--- src/rtl/stage3_fast_q_sched.sv ---
// stage3_fast_q_sched: takes a batch of up to three encoded FAST quote messages,
// serialises them in lane order, and maintains the PID1/MC1/MT1 dictionary and
// the per-block emitted byte count.
`ifndef FAST_MESSAGE_BITS
`define FAST_MESSAGE_BITS 64
`endif

// Per-lane capture register: holds one lane's message, length and headers for
// the duration of a batch so the outputs never depend on the live inputs.
module stage3_fast_q_lane #(
  parameter int FAST_W = 64,
  parameter int LEN_W  = 8,
  parameter int PID_W  = 8,
  parameter int MC_W   = 8,
  parameter int MT_W   = 8
) (
  input  logic              clk,
  input  logic              rst,
  input  logic              load_i,
  input  logic [FAST_W-1:0] msg_i,
  input  logic [LEN_W-1:0]  len_i,
  input  logic [PID_W-1:0]  pid_i,
  input  logic [MC_W-1:0]   mc_i,
  input  logic [MT_W-1:0]   mt_i,
  output logic [FAST_W-1:0] msg_o,
  output logic [LEN_W-1:0]  len_o,
  output logic [PID_W-1:0]  pid_o,
  output logic [MC_W-1:0]   mc_o,
  output logic [MT_W-1:0]   mt_o
);
  logic [FAST_W-1:0] msg_q;
  logic [LEN_W-1:0]  len_q;
  logic [PID_W-1:0]  pid_q;
  logic [MC_W-1:0]   mc_q;
  logic [MT_W-1:0]   mt_q;

  // Capture on batch acceptance, hold otherwise.
  always_ff @(posedge clk) begin
    if (rst) begin
      msg_q <= '0; len_q <= '0; pid_q <= '0; mc_q <= '0; mt_q <= '0;
    end else if (load_i) begin
      msg_q <= msg_i; len_q <= len_i; pid_q <= pid_i; mc_q <= mc_i; mt_q <= mt_i;
    end
  end

  assign msg_o = msg_q;
  assign len_o = len_q;
  assign pid_o = pid_q;
  assign mc_o  = mc_q;
  assign mt_o  = mt_q;
endmodule

module stage3_fast_q_sched #(
  parameter int FAST_W = `FAST_MESSAGE_BITS,
  parameter int LEN_W  = 8,
  parameter int PID_W  = 8,
  parameter int MC_W   = 8,
  parameter int MT_W   = 8,
  parameter int CNT_W  = 16
) (
  input  logic              clk,
  input  logic              rst,
  input  logic              in_valid,
  output logic              in_ready,
  input  logic [2:0]        in_mask,
  input  logic [FAST_W-1:0] message_fast_1,
  input  logic [FAST_W-1:0] message_fast_2,
  input  logic [FAST_W-1:0] message_fast_3,
  input  logic [LEN_W-1:0]  message_fast_length_1,
  input  logic [LEN_W-1:0]  message_fast_length_2,
  input  logic [LEN_W-1:0]  message_fast_length_3,
  input  logic [PID_W-1:0]  hdr_pid_1,
  input  logic [PID_W-1:0]  hdr_pid_2,
  input  logic [PID_W-1:0]  hdr_pid_3,
  input  logic [MC_W-1:0]   hdr_mc_1,
  input  logic [MC_W-1:0]   hdr_mc_2,
  input  logic [MC_W-1:0]   hdr_mc_3,
  input  logic [MT_W-1:0]   hdr_mt_1,
  input  logic [MT_W-1:0]   hdr_mt_2,
  input  logic [MT_W-1:0]   hdr_mt_3,
  input  logic              block_start,
  output logic              out_valid,
  input  logic              out_ready,
  output logic [FAST_W-1:0] out_message,
  output logic [LEN_W-1:0]  out_length,
  output logic [1:0]        out_lane,
  output logic              out_last,
  output logic [PID_W-1:0]  field_PID1,
  output logic [MC_W-1:0]   field_MC1,
  output logic [MT_W-1:0]   field_MT1,
  output logic [CNT_W-1:0]  byte_count
);
  typedef enum logic [0:0] {IDLE = 1'b0, DRAIN = 1'b1} state_t;

  state_t state_q, state_d;
  logic [2:0]       pend_q, pend_d, mask_q, mask_d;
  logic             clr_pend_q, clr_pend_d;
  logic [CNT_W-1:0] cnt_q, cnt_d;
  logic [PID_W-1:0] pid_q, pid_d;
  logic [MC_W-1:0]  mc_q, mc_d;
  logic [MT_W-1:0]  mt_q, mt_d;

  // Lane inputs gathered into packed arrays so the capture is a generate loop.
  logic [2:0][FAST_W-1:0] msg_in, msg_c;
  logic [2:0][LEN_W-1:0]  len_in, len_c;
  logic [2:0][PID_W-1:0]  pid_in, pid_c;
  logic [2:0][MC_W-1:0]   mc_in, mc_c;
  logic [2:0][MT_W-1:0]   mt_in, mt_c;

  assign msg_in = {message_fast_3, message_fast_2, message_fast_1};
  assign len_in = {message_fast_length_3, message_fast_length_2, message_fast_length_1};
  assign pid_in = {hdr_pid_3, hdr_pid_2, hdr_pid_1};
  assign mc_in  = {hdr_mc_3, hdr_mc_2, hdr_mc_1};
  assign mt_in  = {hdr_mt_3, hdr_mt_2, hdr_mt_1};

  logic accept, load;
  assign in_ready  = (state_q == IDLE) && !rst;
  assign out_valid = (state_q == DRAIN) && !rst;
  assign accept    = in_valid && in_ready;
  assign load      = accept && (in_mask != 3'b000);

  genvar g;
  for (g = 0; g < 3; g++) begin : g_lane
    stage3_fast_q_lane #(
      .FAST_W(FAST_W), .LEN_W(LEN_W), .PID_W(PID_W), .MC_W(MC_W), .MT_W(MT_W)
    ) u_lane (
      .clk(clk), .rst(rst), .load_i(load),
      .msg_i(msg_in[g]), .len_i(len_in[g]), .pid_i(pid_in[g]),
      .mc_i(mc_in[g]), .mt_i(mt_in[g]),
      .msg_o(msg_c[g]), .len_o(len_c[g]), .pid_o(pid_c[g]),
      .mc_o(mc_c[g]), .mt_o(mt_c[g])
    );
  end

  // Presented lane is the lowest pending bit; dictionary source is the
  // highest lane of the captured mask.
  logic [2:0] low_bit;
  logic [1:0] sel, top;
  logic       has;
  assign low_bit = pend_q & (~pend_q + 3'd1);
  assign has     = |pend_q;
  assign sel     = pend_q[0] ? 2'd0 : (pend_q[1] ? 2'd1 : 2'd2);
  assign top     = mask_q[2] ? 2'd2 : (mask_q[1] ? 2'd1 : 2'd0);

  assign out_message = has ? msg_c[sel] : '0;
  assign out_length  = has ? len_c[sel] : '0;
  assign out_lane    = has ? sel + 2'd1 : 2'd0;
  assign out_last    = has && (pend_q == low_bit);

  // Saturating byte counter add of the presented length.
  logic [CNT_W:0]   sum;
  logic [CNT_W-1:0] cnt_sat;
  assign sum     = {1'b0, cnt_q} + {{(CNT_W + 1 - LEN_W){1'b0}}, out_length};
  assign cnt_sat = sum[CNT_W] ? {CNT_W{1'b1}} : sum[CNT_W-1:0];

  logic hs;
  assign hs = out_valid && out_ready;

  // Next-state: batch capture, drain sequencing, dictionary and counter update.
  always_comb begin
    state_d    = state_q;
    pend_d     = pend_q;
    mask_d     = mask_q;
    clr_pend_d = clr_pend_q;
    cnt_d      = cnt_q;
    pid_d      = pid_q;
    mc_d       = mc_q;
    mt_d       = mt_q;
    case (state_q)
      IDLE: begin
        clr_pend_d = 1'b0;
        if (block_start) begin
          cnt_d = '0; pid_d = '0; mc_d = '0; mt_d = '0;
        end
        if (load) begin
          pend_d  = in_mask;
          mask_d  = in_mask;
          state_d = DRAIN;
        end
      end
      DRAIN: begin
        if (block_start) clr_pend_d = 1'b1;
        if (hs) begin
          pend_d = pend_q & ~low_bit;
          if (out_last) begin
            state_d    = IDLE;
            clr_pend_d = 1'b0;
            // A block boundary seen during the batch wins over the batch's
            // own dictionary write and byte add.
            if (clr_pend_q || block_start) begin
              cnt_d = '0; pid_d = '0; mc_d = '0; mt_d = '0;
            end else begin
              cnt_d = cnt_sat;
              pid_d = pid_c[top];
              mc_d  = mc_c[top];
              mt_d  = mt_c[top];
            end
          end else begin
            cnt_d = cnt_sat;
          end
        end
      end
      default: state_d = IDLE;
    endcase
  end

  // State and control registers.
  always_ff @(posedge clk) begin
    if (rst) begin
      state_q    <= IDLE;
      pend_q     <= '0;
      mask_q     <= '0;
      clr_pend_q <= 1'b0;
      cnt_q      <= '0;
      pid_q      <= '0;
      mc_q       <= '0;
      mt_q       <= '0;
    end else begin
      state_q    <= state_d;
      pend_q     <= pend_d;
      mask_q     <= mask_d;
      clr_pend_q <= clr_pend_d;
      cnt_q      <= cnt_d;
      pid_q      <= pid_d;
      mc_q       <= mc_d;
      mt_q       <= mt_d;
    end
  end

  assign field_PID1 = pid_q;
  assign field_MC1  = mc_q;
  assign field_MT1  = mt_q;
  assign byte_count = cnt_q;
endmodule

--- config.mk ---
export PLATFORM = asap7
export DESIGN_NAME = stage3_fast_q_sched
export DESIGN_NICKNAME = d
export VERILOG_FILES = /design/src/rtl/stage3_fast_q_sched.sv
export SDC_FILE = /design/constraint.sdc
export NUM_CORES = 1
export LEC_CHECK = 0
export CAP_MARGIN = 0
export CORE_ASPECT_RATIO = 0.75
export CORE_MARGIN = 1
export CORE_UTILIZATION = 49
export CORNER = WC
export DETAILED_ROUTE_END_ITERATION = 6
export DONT_BUFFER_PORTS = 1
export GPL_TIMING_DRIVEN = 1
export PLACE_DENSITY = 0.66
export SYNTH_ARGS = -nofsm -noshare
export SYNTH_HDL_FRONTEND = slang
export SYNTH_HIERARCHICAL = 1
export SYNTH_MINIMUM_KEEP_SIZE = 0
export SYNTH_SLANG_ARGS = --single-unit
--- constraint.sdc ---
# times in ps, capacitances in fF
create_clock -name clk -period 830 [get_ports clk]
set_input_delay 83 -clock clk [delete_from_list [all_inputs] [get_ports clk]]
set_output_delay 83 -clock clk [all_outputs]
set_load 5 [all_outputs]
Word level (Yosys, flattened, before mapping)
Cells that the tools add are included.
{ "totals": {"register_bits": 336, "input_bits": 296, "output_inout_bits": 117, "elab_cells": 99} }
{ "op_classes": {"addsub": 3, "magnitude_cmp": 2, "eq_ne": 5, "n_mux": 47, "bitwise": 5, "reduce_logical": 14} }
{ "ops": {"columns": ["cell", "n"], "rows": [
  ["binary-select mux 64 bit (select 2 bit)", 1],
  ["two-way mux 64 bit", 2],
  ["two-way mux 8 bit", 15],
  ["two-way mux 16 bit", 5],
  ["binary-select mux 8 bit (select 2 bit)", 4],
  ["one-hot mux 8 bit (2 select lines)", 3],
  ["one-hot mux 16 bit (2 select lines)", 1],
  ["adder 16 x 8 -> 17 bit", 1],
  ["two-way mux 2 bit", 4],
  ["two-way mux 1 bit", 7],
  ["AND 3 bit", 2],
  ["logical AND 1 bit", 6],
  ["< comparator 2 x 3 -> 1 bit (second input constant)", 2],
  ["two-way mux 3 bit", 2],
  ["inverter 3 bit", 2],
  ["one-hot mux 3 bit (2 select lines)", 1],
  ["AND reduction 2 bit", 3],
  ["!= test 2 x 1 -> 1 bit (second input constant)", 2],
  ["!= test 2 bit (second input constant)", 2],
  ["one-hot mux 1 bit (2 select lines)", 2],
  ["adder 3 x 1 -> 3 bit (second input constant)", 1],
  ["equality test 3 bit", 1],
  ["AND reduction 3 bit", 1],
  ["nonzero test 3 bit", 1],
  ["5 further kinds", 5]
]} }

Longest topological paths before layout
Gate-level depths: netlist of the first run.
{ "depth": {"ltp_word": 11, "ltp_mapped": 13, "ltp_nobuf": 12} }

Hierarchy
Netlist of the first run, hierarchy kept.
{ "modules_own_cells": {"columns": ["module", "instances", "cells_per_inst", "area_each_um2", "seq_area_each_um2"], "rows": [
  ["stage3_fast_q_lane", 3, 512, 65.377, 27.994],
  ["stage3_fast_q_sched", 1, 676, 74.110, 13.705]
]} }

Worst setup path after synthesis of the first run
No wires, ideal clock.
{ "synth_timing": {"path_kind": "reg2reg", "from": "reg pend_q[1]", "to": "reg cnt_q[12], in the netlist byte_count[12]", "setup_ps": 7.9, "arrival_time_ps": 669.6, "t_required_ps": 822.1, "path_slack_ps": 152.4, "path_stages_with_launch": 14, "path_buffers": 2, "synth_period_minus_slack_ps": 677.6, "path_cell_list": "DFFHQNx1 INVx3 BUFx4f OR3x1 AO21x1 INVx1 FAx1 MAJx2 MAJx2 OAI21x1 AND5x1 OAI21x1 OA211x2 BUFx6f"} }
{ "synth_between": {"elab_chain_cells": 11, "word_cells_on_any_way": 17} }
{ "synth_rtl": {"columns": ["element", "line_no", "text"], "rows": [
  ["start: declaration", "96", "logic [2:0] pend_q, pend_d, mask_q, mask_d;"],
  ["start signal: assignment", "220", "pend_q <= pend_d;"],
  ["two-way mux 2 bit (2 in series)", "142", "assign sel = pend_q[0] ? 2'd0 : (pend_q[1] ? 2'd1 : 2'd2);"],
  ["binary-select mux 8 bit (select 2 bit)", "146", "assign out_length = has ? len_c[sel] : '0;"],
  ["two-way mux 8 bit (not written as such)", "146", null],
  ["two-way mux 8 bit (*)", "146", null],
  ["net out_length[1]", "85", "output logic [LEN_W-1:0] out_length,"],
  ["adder 16 x 8 -> 17 bit (*)", "153", "assign sum = {1'b0, cnt_q} + {{(CNT_W + 1 - LEN_W){1'b0}}, out_length};"],
  ["two-way mux 16 bit (*)", "154", "assign cnt_sat = sum[CNT_W] ? {CNT_W{1'b1}} : sum[CNT_W-1:0];"],
  ["two-way mux 16 bit", "190", "if (clr_pend_q || block_start) begin"],
  ["two-way mux 16 bit (*)", "185", "if (out_last) begin"],
  ["two-way mux 16 bit (*)", "183", "if (hs) begin"],
  ["one-hot mux 16 bit (2 select lines) (*)", "169", "case (state_q)"],
  ["end signal: assignment", "223", "cnt_q <= cnt_d;"],
  ["end: declaration", "98", "logic [CNT_W-1:0] cnt_q, cnt_d;"]
]} }
The timed path passes the listed nets; every way through them passes the cells marked *. The select of a mux whose other input is x is not followed.
A chain may end at the register's enable or synchronous reset.

Final worst setup path of the first run
{ "layout_timing": {"from": "reg pend_q[2]", "to": "out out_message[61]"} }
{ "layout_between": {"elab_chain_cells": 2} }
{ "layout_rtl": {"columns": ["element", "line_no", "text"], "rows": [
  ["OR reduction 3 bit", "141", "assign has = |pend_q;"],
  ["two-way mux 64 bit", "145", "assign out_message = has ? msg_c[sel] : '0;"],
  ["end: declaration", "84", "output logic [FAST_W-1:0] out_message,"]
]} }
No other way between the ends.

==> results of run 1 <==
-- cell usage in the layout, fill, tap and decap left out, types with 3 or more instances in the layout --
cell and instances:
AND2x2 6, INVx1 374, AO32x1 3, BUFx8 3
OR4x1 29, AO21x1 33, OA31x2 3, OA21x2 108
MAJx2 3, BUFx2 707, NOR2x1 66, OR3x1 15
BUFx4f 5, NOR3x1 3, OR2x2 301, XNOR2x2 5
XOR2x2 3, INVx3 4, BUFx16f 18, DFFHQNx1 332
OA211x2 33, BUFx3 7, AOI21x1 306, AO22x1 3
OAI21x1 5, BUFx24 4, AO221x1 65, NAND2x1 324
AND3x1 11, BUFx6f 11
-- kinds of logic (layout without fill, tap and decap cells) --
family                     Yosys count  after routing  share of synthesized area [%]
and+or+nand+nor                    760            760                           24.9
AOI/OAI and AO/OA                  567            567                           24.5
buffers and inverters              538           1138                           13.8
DFF                                335            335                           36.1
xor gates and xnor gates             8              8                          0.475
adders and majority gates            4              4                          0.221
-- area by class of cell --
class	instances	area (sq um)
Clock buffer	33	7.89
Clock inverter	2	0.146
Fill cell	2726	230
Inverter	378	16.6
Multi-Input combinational cell	1339	135
Sequential cell	335	97.7
Tap cell	188	5.48
Timing Repair Buffer	725	54.9
-- critical path, stage by stage, from the launching register on --
cell,delay (ps)
DFFHQNx1,127
INVx1,61
AND2x2,107
BUFx6f,76
AO221x1,60
OA21x2,54
-- what timing repair did --
item                                   in CTS  in global routing
gates resized for setup                     0                  0
hold buffers                              463                228
endpoints found under the hold margin     325                131
-- power breakdown --
part / switching (uW) / leakage, uW / internal, uW
combinational: 105 / 3.20 / 86.7
clock: 131 / 0.168 / 153
sequential: 10.6 / 0.873 / 403
-- sequential cells by signal, summed over array words and instances (netlist names) --
register / flops
state_q: 1
g_lane.u_lane/mt_o: 24
g_lane.u_lane/len_o: 24
field_MC1: 8
byte_count: 16
mask_q: 2
field_PID1: 8
clr_pend_q: 1
field_MT1: 8
g_lane.u_lane/msg_o: 192
g_lane.u_lane/pid_o: 24
pend_q: 3
g_lane.u_lane/mc_o: 24
-- layer usage --
layer	global-route usage [%]	vias up	share of wire [%]
M1	-	8134	-
M2	24.6	10500	37
M3	20.9	1184	47
M4	3.93	331	10
M5	4.22	2	5.9
M6	0	0	0
M7	0	-	0
-- how the worst max path moves through the flow --
stage / slack, ps / depth (start not counted) / to / startpoint
2_1_floorplan: 152 / 13 / byte_count[12] / pend_q[1]
3_3_place_gp: 125 / 11 / byte_count[9] / pend_q[0]
3_5_place_dp: 113 / 11 / byte_count[9] / pend_q[0]
4_1_cts: 102 / 5 / out_message[51] / pend_q[2]
5_1_grt: 65 / 5 / out_message[51] / pend_q[2]
6_report: 94 / 5 / out_message[61] / pend_q[2]
-- metrics by stage --
stage          hold WS (ps)  instances  setup WS [ps]
5_1_grt              0.0856       3000           64.9
3_5_place_dp           93.8       2271            113
6_report               6.99       3000           94.3
4_1_cts               -43.8       2769            102
3_3_place_gp           92.7       2271            125
2_1_floorplan          86.6       2212            152
==> flow_summary.json, run 1 <==
{
  "hold_violations": 0,
  "ant_nets": 0,
  "r2r_setup_slack_ps": 101,
  "syn_to_final_growth_pct": 17.7,
  "r2r-end": "byte_count[9]",
  "hold_start": "message_fast_1[29]",
  "drt_pass1_iterations": 4,
  "clock_latency_ps": 130,
  "cts_root_buf": "BUFx8",
  "numCtsBuffers": 20,
  "worstMarginPinSlew_ps": 277,
  "cp.arrival_ps": 653,
  "grt_max_degree": 324,
  "path_class": "register to output port",
  "r2r-start": "pend_q[0]",
  "wl_m2_mm": 2.33,
  "yosysWarnings": 35,
  "clock-sinks": 335,
  "die-area_sq_um": 650,
  "cts_tree": "done",
  "synth-seq-cells": 335,
  "status": "finished clean",
  "htreeDepth": 1,
  "vias_per_cell": 6.72,
  "ys_async_sr_fraction_pct": 0,
  "p_per_area_mw_per_mm2": 2810,
  "grt_pass1_wl_mm": 9.43,
  "fp.coreArea_sq_um": 548,
  "synth_top_flop_cell": "DFFHQNx1",
  "period_minus_slack_ps": 736,
  "yosys.area.top_type_share_pct": 36.1,
  "synth_cells": 2212,
  "synth.distinct_cells": 40,
  "wl_per_cell_um": 2.08,
  "start_kind": "register",
  "routed_wl_mm": 6.24,
  "slew_viol_final": 0,
  "max_cap_viol_count": 0,
  "yosys.area.top_type": "DFFHQNx1",
  "antenna_cells": 0,
  "endpoint_kind": "output port",
  "wl_m3_mm": 2.92,
  "final_net_count": 3096,
  "required_ps": 747,
  "syn_nets": 2509,
  "post-route-util_pct": 58.1,
  "syn_avg_cell_area_sq_um": 0.122,
  "die_w_um": 29.1,
  "dieHeight_um": 22.3,
  "hpwl_mm": 4.11,
  "wl_m4_um": 622,
  "fin_worst_skew_ps": 12.5,
  "io_pins": 413,
  "drt_iter0_markers": 549,
  "cts_setup_buffers": 0,
  "synthesis.area_sq_um": 270,
  "yosysSeqAreaShare_pct": 36.1,
  "finalSetupTns_ps": 0,
  "max_freq_mhz": 1360,
  "holdCritPathClass": "input pin to register",
  "grtUsageTotal_pct": 10.9,
  "initial_utilization_pct": 49.3,
  "portBuffers": 0,
  "drc": 0,
  "place.gp.congestion": 0.571,
  "grt_pass1_vias": 18500,
  "worstHoldPathCells": 4,
  "clk_pin_slew_ps": 25,
  "place_area_sq_um": 258,
  "min_to": "g_lane[0].u_lane/msg_o[29]",
  "rr_worst_depth": 11,
  "critPathMaxFanout": 36,
  "rsz0062_at_grt": "false",
  "final.period_utilization_pct": 88.6,
  "total_power_uw": 894,
  "vdd_drop_max_v": 0.00187,
  "maxSlewHeadroom_pct": 13.5,
  "synth.most_common_cell": "INVx1",
  "via_count": 20100,
  "fp-row-count": 75,
  "final_cell_area_sq_um": 318,
  "synth_area_leaders": "DFFHQNx1 (36%), AOI21x1 (13%), NAND2x1 (10%)",
  "setup_violations": 0,
  "synth_common_cells": "INVx1 (374), DFFHQNx1 (335), NAND2x1 (324)",
  "total_leakage_power_uw": 4.24,
  "layout-drive-gt1-share_pct": 43.9,
  "overflow": 0,
  "cts.path.max_buffers": 3
}
Note: power is estimated with default switching activity, not from simulation.
==> inputs of run 2 (changes only) <==
--- a/config.mk
+++ b/config.mk
@@ -10,6 +10,7 @@
 export CORE_MARGIN = 1
 export CORE_UTILIZATION = 49
 export CORNER = WC
+export CTS_BUF_LIST = BUFx4_ASAP7_75t_R
 export DETAILED_ROUTE_END_ITERATION = 6
 export DONT_BUFFER_PORTS = 1
 export GPL_TIMING_DRIVEN = 1
==> constraint.sdc (replaced) <==
# times in ps, capacitances in fF
create_clock -name clk -period 734 [get_ports clk]
set_input_delay 73.4 -clock clk [delete_from_list [all_inputs] [get_ports clk]]
set_output_delay 73.4 -clock clk [all_outputs]
set_load 5 [all_outputs]
==> flow_summary.json, run 2 (synthesis results as in run 1) <==
{
  "status": "finished with violations",
  "violations": "hold timing",
  "cp.arrival_ps": 611,
  "r2r-end": "byte_count[9]",
  "slew_viol_final": 0,
  "total_leakage_power_uw": 4.76,
  "dieHeight_um": 22.3,
  "grtUsagem2_pct": 25.2,
  "vdd_drop_max_v": 0.00184,
  "htreeDepth": 2,
  "syn_to_final_growth_pct": 28.1,
  "wl_per_cell_um": 2.09,
  "endpoint_kind": "output port",
  "final_net_count": 3502,
  "start_kind": "register",
  "place_area_sq_um": 259,
  "initial_utilization_pct": 49.3,
  "top_usage_layer": "M2",
  "path_class": "register to output port",
  "clock_latency_ps": 153,
  "rr_worst_depth": 11,
  "hpwl_mm": 4.12,
  "numCtsBuffers": 58,
  "post-route-util_pct": 63.2,
  "fin_cells": 3424,
  "antenna_cells": 0,
  "die_w_um": 29.1,
  "worstMarginPinSlew_ps": 250,
  "drc": 0,
  "drt_iter0_markers": 427,
  "fp-row-count": 75,
  "drt_pass1_iterations": 4,
  "max_cap_viol_count": 0,
  "required_ps": 661,
  "layout-drive-gt1-share_pct": 51.3,
  "p_per_area_mw_per_mm2": 2990,
  "grtUsageTotal_pct": 11.3,
  "grt_pass1_vias": 18700,
  "r2r_setup_slack_ps": 74,
  "cts.path.max_buffers": 3,
  "maxSlewHeadroom_pct": 21.9,
  "max_freq_mhz": 1460,
  "cts_tree": "done",
  "ant_nets": 0,
  "clock-sinks": 335,
  "cts_setup_buffers": 0,
  "finalSetupTns_ps": 0,
  "setup_violations": 0,
  "final_cell_mix": "BUFx2 (1071), INVx1 (374), DFFHQNx1 (332)",
  "fillerInstances": 2495,
  "portBuffers": 0,
  "period_minus_slack_ps": 685,
  "holdCritPathClass": "input pin to register",
  "fin_worst_skew_ps": 11.4,
  "grt_max_degree": 324,
  "place.gp.congestion": 0.566,
  "r2r-start": "pend_q[0]",
  "vias_per_cell": 6.57,
  "hold_violations": 7,
  "final_cell_area_sq_um": 346,
  "final_common_cell": "BUFx2",
  "routed_wl_mm": 7.14,
  "pre_cts_ws_ps": 77.0,
  "grt_pass1_wl_mm": 9.66,
  "fp.coreArea_sq_um": 548,
  "via_count": 22500,
  "endpoint": "out_message[51]",
  "die-area_sq_um": 650,
  "clk_pin_slew_ps": 28,
  "fin_ws_ps": 49.2,
  "placed_cells": 2281,
  "overflow": 0,
  "crit_start": "pend_q[2]",
  "cts_root_buf": "BUFx4",
  "final.period_utilization_pct": 93.3,
  "rsz0062_at_grt": "false",
  "largest_reg_flops": 192,
  "m3_usage_pct": 21.5,
  "io_pins": 413,
  "whs_ps": -1.77,
  "use_m4_pct": 4.48,
  "critPathMaxFanout": 34
}
## run 2: layout make-up
type                       count  area [sq um]  share of cell area (%)
inverter                     378          16.6                    4.80
clock buffer                  83          8.47                    2.45
clock inverter                 8         0.496                   0.143
tap                          188          5.48                    1.58
timing repair buffer        1093          81.9                    23.7
multi-input combinational   1339           135                    39.1
sequential                   335          97.7                    28.2
## run 2: per-layer routing
| layer | share of wire (%) | up-vias | routed length [um] |
|---|---|---|---|
| M7 | 0 | - | 0 |
| M6 | 0 | 0 | 0 |
| M5 | 5.3 | 2 | 378 |
| M4 | 11 | 384 | 764 |
| M3 | 49 | 1473 | 3510 |
| M2 | 35 | 11700 | 2480 |
| M1 | - | 8964 | - |
## run 2: where the power goes
part / switching, uW / internal (uW)
combinational: 129 / 117
sequential: 11.7 / 454
clock: 158 / 159
## run 2: worst max-delay path, cell delays in order (launching register included)
cell and delay, ps:
DFFHQNx1 100, BUFx2 56, INVx1 44, AND2x4 61, BUFx6f 58, AO221x1 60, OA21x2 57
## run 2: worst min path at each step
| stage | startpoint | to | depth (start not counted) |
|---|---|---|---|
| global placement | hdr_mc_3[4] | g_lane[2].u_lane/mc_o[4] | 2 |
| detailed placement | message_fast_1[55] | g_lane[0].u_lane/msg_o[55] | 2 |
| CTS | message_fast_2[2] | g_lane[1].u_lane/msg_o[2] | 2 |
| finish | message_fast_length_1[2] | g_lane[0].u_lane/len_o[2] | 5 |
| global route | hdr_pid_3[3] | g_lane[2].u_lane/pid_o[3] | 5 |
| floorplan | message_fast_length_1[7] | g_lane[0].u_lane/len_o[7] | 2 |
## run 2: stage by stage
step           total power [uW]  hold slack, ps
2_1_floorplan               654            84.1
3_3_place_gp                639            84.6
3_5_place_dp                640            85.4
4_1_cts                     976           -83.6
5_1_grt                    1060           -18.5
6_report                   1030           -1.77
## run 2: timing repair
item | CTS | global route
endpoints found under the hold margin | 331 | 327
resized for setup | 0 | 2
hold buffers | 477 | 571
setup endpoints to repair | 0 | 39
==> inputs of run 3 (changes only) <==
--- a/config.mk
+++ b/config.mk
@@ -5,6 +5,7 @@
 export SDC_FILE = /design/constraint.sdc
 export NUM_CORES = 1
 export LEC_CHECK = 0
+export ABC_AREA = 1
 export CAP_MARGIN = 0
 export CORE_ASPECT_RATIO = 0.75
 export CORE_MARGIN = 1
@@ -14,7 +15,8 @@
 export DETAILED_ROUTE_END_ITERATION = 6
 export DONT_BUFFER_PORTS = 1
 export GPL_TIMING_DRIVEN = 1
-export PLACE_DENSITY = 0.66
+export MAX_ROUTING_LAYER = M5
+export PLACE_DENSITY = 0.69
 export SYNTH_ARGS = -nofsm -noshare
 export SYNTH_HDL_FRONTEND = slang
 export SYNTH_HIERARCHICAL = 1
==> constraint.sdc (replaced) <==
# times in ps, capacitances in fF
create_clock -name clk -period 570 [get_ports clk]
set_input_delay 57 -clock clk [delete_from_list [all_inputs] [get_ports clk]]
set_output_delay 57 -clock clk [all_outputs]
set_load 5 [all_outputs]
==> flow_summary.json, run 3 <==
{
  "status": "finished with violations",
  "violations": "hold timing, setup timing",
  "critPathMaxFanout": 6,
  "maxSlewHeadroom_pct": 15.6,
  "synth.most_common_cell": "NAND2x1",
  "worstMarginPinSlew_ps": 270,
  "fin_worst_skew_ps": 11.0,
  "seqCellArea_sq_um": 97.7,
  "antenna_cells": 0,
  "clock_latency_ps": 155,
  "max_cap_viol_count": 0,
  "vias_per_cell": 6.72,
  "yosys.area.top_type": "DFFHQNx1",
  "r2r_setup_slack_ps": -26,
  "p_comb_share_pct": 33.4,
  "largest_reg_flops": 192,
  "synth-seq-cells": 335,
  "final_common_cell": "BUFx2",
  "wl_per_cell_um": 2.31,
  "synth_area_leaders": "DFFHQNx1 (35%), NAND2x1 (19%), AOI21x1 (14%)",
  "max_freq_mhz": 1680,
  "synth_cells": 2298,
  "die_w_um": 29.4,
  "whs_ps": -62.8,
  "yosysSeqAreaShare_pct": 35.4,
  "grt_max_degree": 64,
  "endpoint_kind": "register",
  "slew_viol_final": 0,
  "switching_share_pct": 32.6,
  "cts_tree": "done",
  "power.clock.fraction_pct": 26.3,
  "fp.coreArea_sq_um": 553,
  "fp-row-count": 75,
  "pre_cts_ws_ps": -45.2,
  "syn_nets": 2595,
  "fin_ws_ps": -25.6,
  "path_class": "register to register",
  "place.gp.congestion": 0.650,
  "grtUsageTotal_pct": 16.8,
  "htreeDepth": 2,
  "portBuffers": 0,
  "hpwl_mm": 4.89,
  "drc": 0,
  "die-area_sq_um": 662,
  "yosysWarnings": 35,
  "period_minus_slack_ps": 596,
  "layout-drive-gt1-share_pct": 48.3,
  "setup_violations": 83,
  "drt_iter0_markers": 345,
  "start_kind": "register",
  "grt_pass1_wl_mm": 10.8,
  "synth_common_cells": "NAND2x1 (595), INVx1 (373), DFFHQNx1 (335)",
  "switchingPower_uw": 502,
  "cts_root_buf": "BUFx4",
  "final_cell_area_sq_um": 381,
  "required_ps": 700,
  "dieHeight_um": 22.5,
  "synthesis.area_sq_um": 276,
  "routed_wl_mm": 8.58,
  "ant_nets": 0,
  "io_pins": 413,
  "drt_pass1_iterations": 4,
  "fillerInstances": 2360,
  "via_count": 25000,
  "final_net_count": 3794,
  "p_per_area_mw_per_mm2": 4040,
  "rsz0062_at_grt": "true",
  "final.period_utilization_pct": 104,
  "hold_violations": 149,
  "synth_top_flop_cell": "DFFHQNx1",
  "synth.distinct_cells": 34,
  "ys_async_sr_fraction_pct": 0,
  "multi_input_area_sq_um": 149,
  "p_int_uw": 1030,
  "initial_utilization_pct": 49.8,
  "numCtsBuffers": 58,
  "final_cell_mix": "BUFx2 (1202), NAND2x1 (591), INVx1 (368)",
  "cts.path.max_buffers": 3,
  "yosys.area.top_type_share_pct": 35.4,
  "clock-sinks": 335,
  "vdd_drop_max_v": 0.00217,
  "overflow": 0,
  "total_leakage_power_uw": 5.44,
  "seq_power_share_pct": 40.3,
  "finalSetupTns_ps": -1215,
  "syn_avg_cell_area_sq_um": 0.120,
  "cp.arrival_ps": 725,
  "grt_pass1_vias": 19800,
  "place_area_sq_um": 276,
  "holdCritPathClass": "input pin to register",
  "clk_pin_slew_ps": 28,
  "syn_to_final_growth_pct": 38.2
}
==> run 3: power by group through the flow <==
stage / clock network (uW) / logic [uW] / registers (uW)
5_1_grt: 428 / 533 / 621
2_1_floorplan: 0 / 305 / 639
3_5_place_dp: 0 / 332 / 640
6_report: 405 / 515 / 620
3_3_place_gp: 0 / 329 / 640
4_1_cts: 402 / 438 / 620
==> run 3: critical path, cell delays in order (launching register included) <==
cell	delay (ps)
DFFHQNx1	104
NAND2x2	48
BUFx6f	39
INVx8	18
BUFx6f	30
BUFx3	26
AOI21x1	22
AOI21x1	31
NAND2x1	28
INVx1	25
AOI21x1	26
OA21x2	40
BUFx2	30
NAND2x1	15
XOR2x2	50
OAI21x1	16
AOI21x1	18
==> run 3: logic make-up (layout without fill, tap and decap cells) <==
group / Yosys count / in the layout / share of synthesized area, %
flip-flops: 335 / 335 / 35.4
adder cells (fa/ha/maj): 1 / 1 / 0.0741
AND/OR/NAND/NOR: 778 / 779 / 25.8
buffers and inverters: 539 / 1770 / 12.2
AO/OA/AOI/OAI: 628 / 628 / 25.5
XOR/XNOR: 17 / 17 / 0.989
==> run 3: area by class of cell <==
| cell class | count | share of cell area (%) |
|---|---|---|
| Clock buffer | 79 | 2.12 |
| Clock inverter | 14 | 0.230 |
| Inverter | 383 | 4.58 |
| Multi-Input combinational cell | 1425 | 39.2 |
| Sequential cell | 335 | 25.6 |
| Tap cell | 188 | 1.44 |
| Timing Repair Buffer | 1294 | 26.8 |
==> run 3: final timing paths <==
| path | startpoint | end | cells past startpoint |
|---|---|---|---|
| worst max-delay path | pend_q[0] | byte_count[8] | 16 |
| worst min-delay path | message_fast_3[28] | g_lane[2].u_lane/msg_o[28] | 3 |
| worst max register to register | pend_q[0] | byte_count[8] | 16 |
| worst min register to register | byte_count[15] | byte_count[15] | 1 |
==> run 3: per-stage QoR <==
stage	hold slack (ps)	total power, uW	cells	util (%)
floorplan	67.6	944	2298	-
global placement	68.5	969	2441	49.9
detailed placement	68.9	972	2441	49.9
CTS	-99.2	1460	3084	60.3
global route	-81.2	1580	3718	68.8
finish	-62.8	1540	3718	68.8
==> run 3: routing by layer <==
metal  share of wire [%]  routed length, um  vias up  global-route usage, %
M1                     -                  -     9511                      -
M3                    49               4220     1846                   24.6
M2                    34               2940    13200                   30.5
M6                     0                  0        0                      -
M5                   5.2                448        0                   3.89
M7                     0                  0        -                      -
M4                    11                978      430                   4.23
==> run 3: timing repair <==
item / CTS / global route
pin swaps: 20 / 50
gates resized for setup: 166 / 39
gates cloned: 12 / 2
endpoints found under the hold margin: 310 / 310
endpoints found under the setup margin: 105 / 89
hold buffers: 515 / 620
setup buffers: 23 / 14
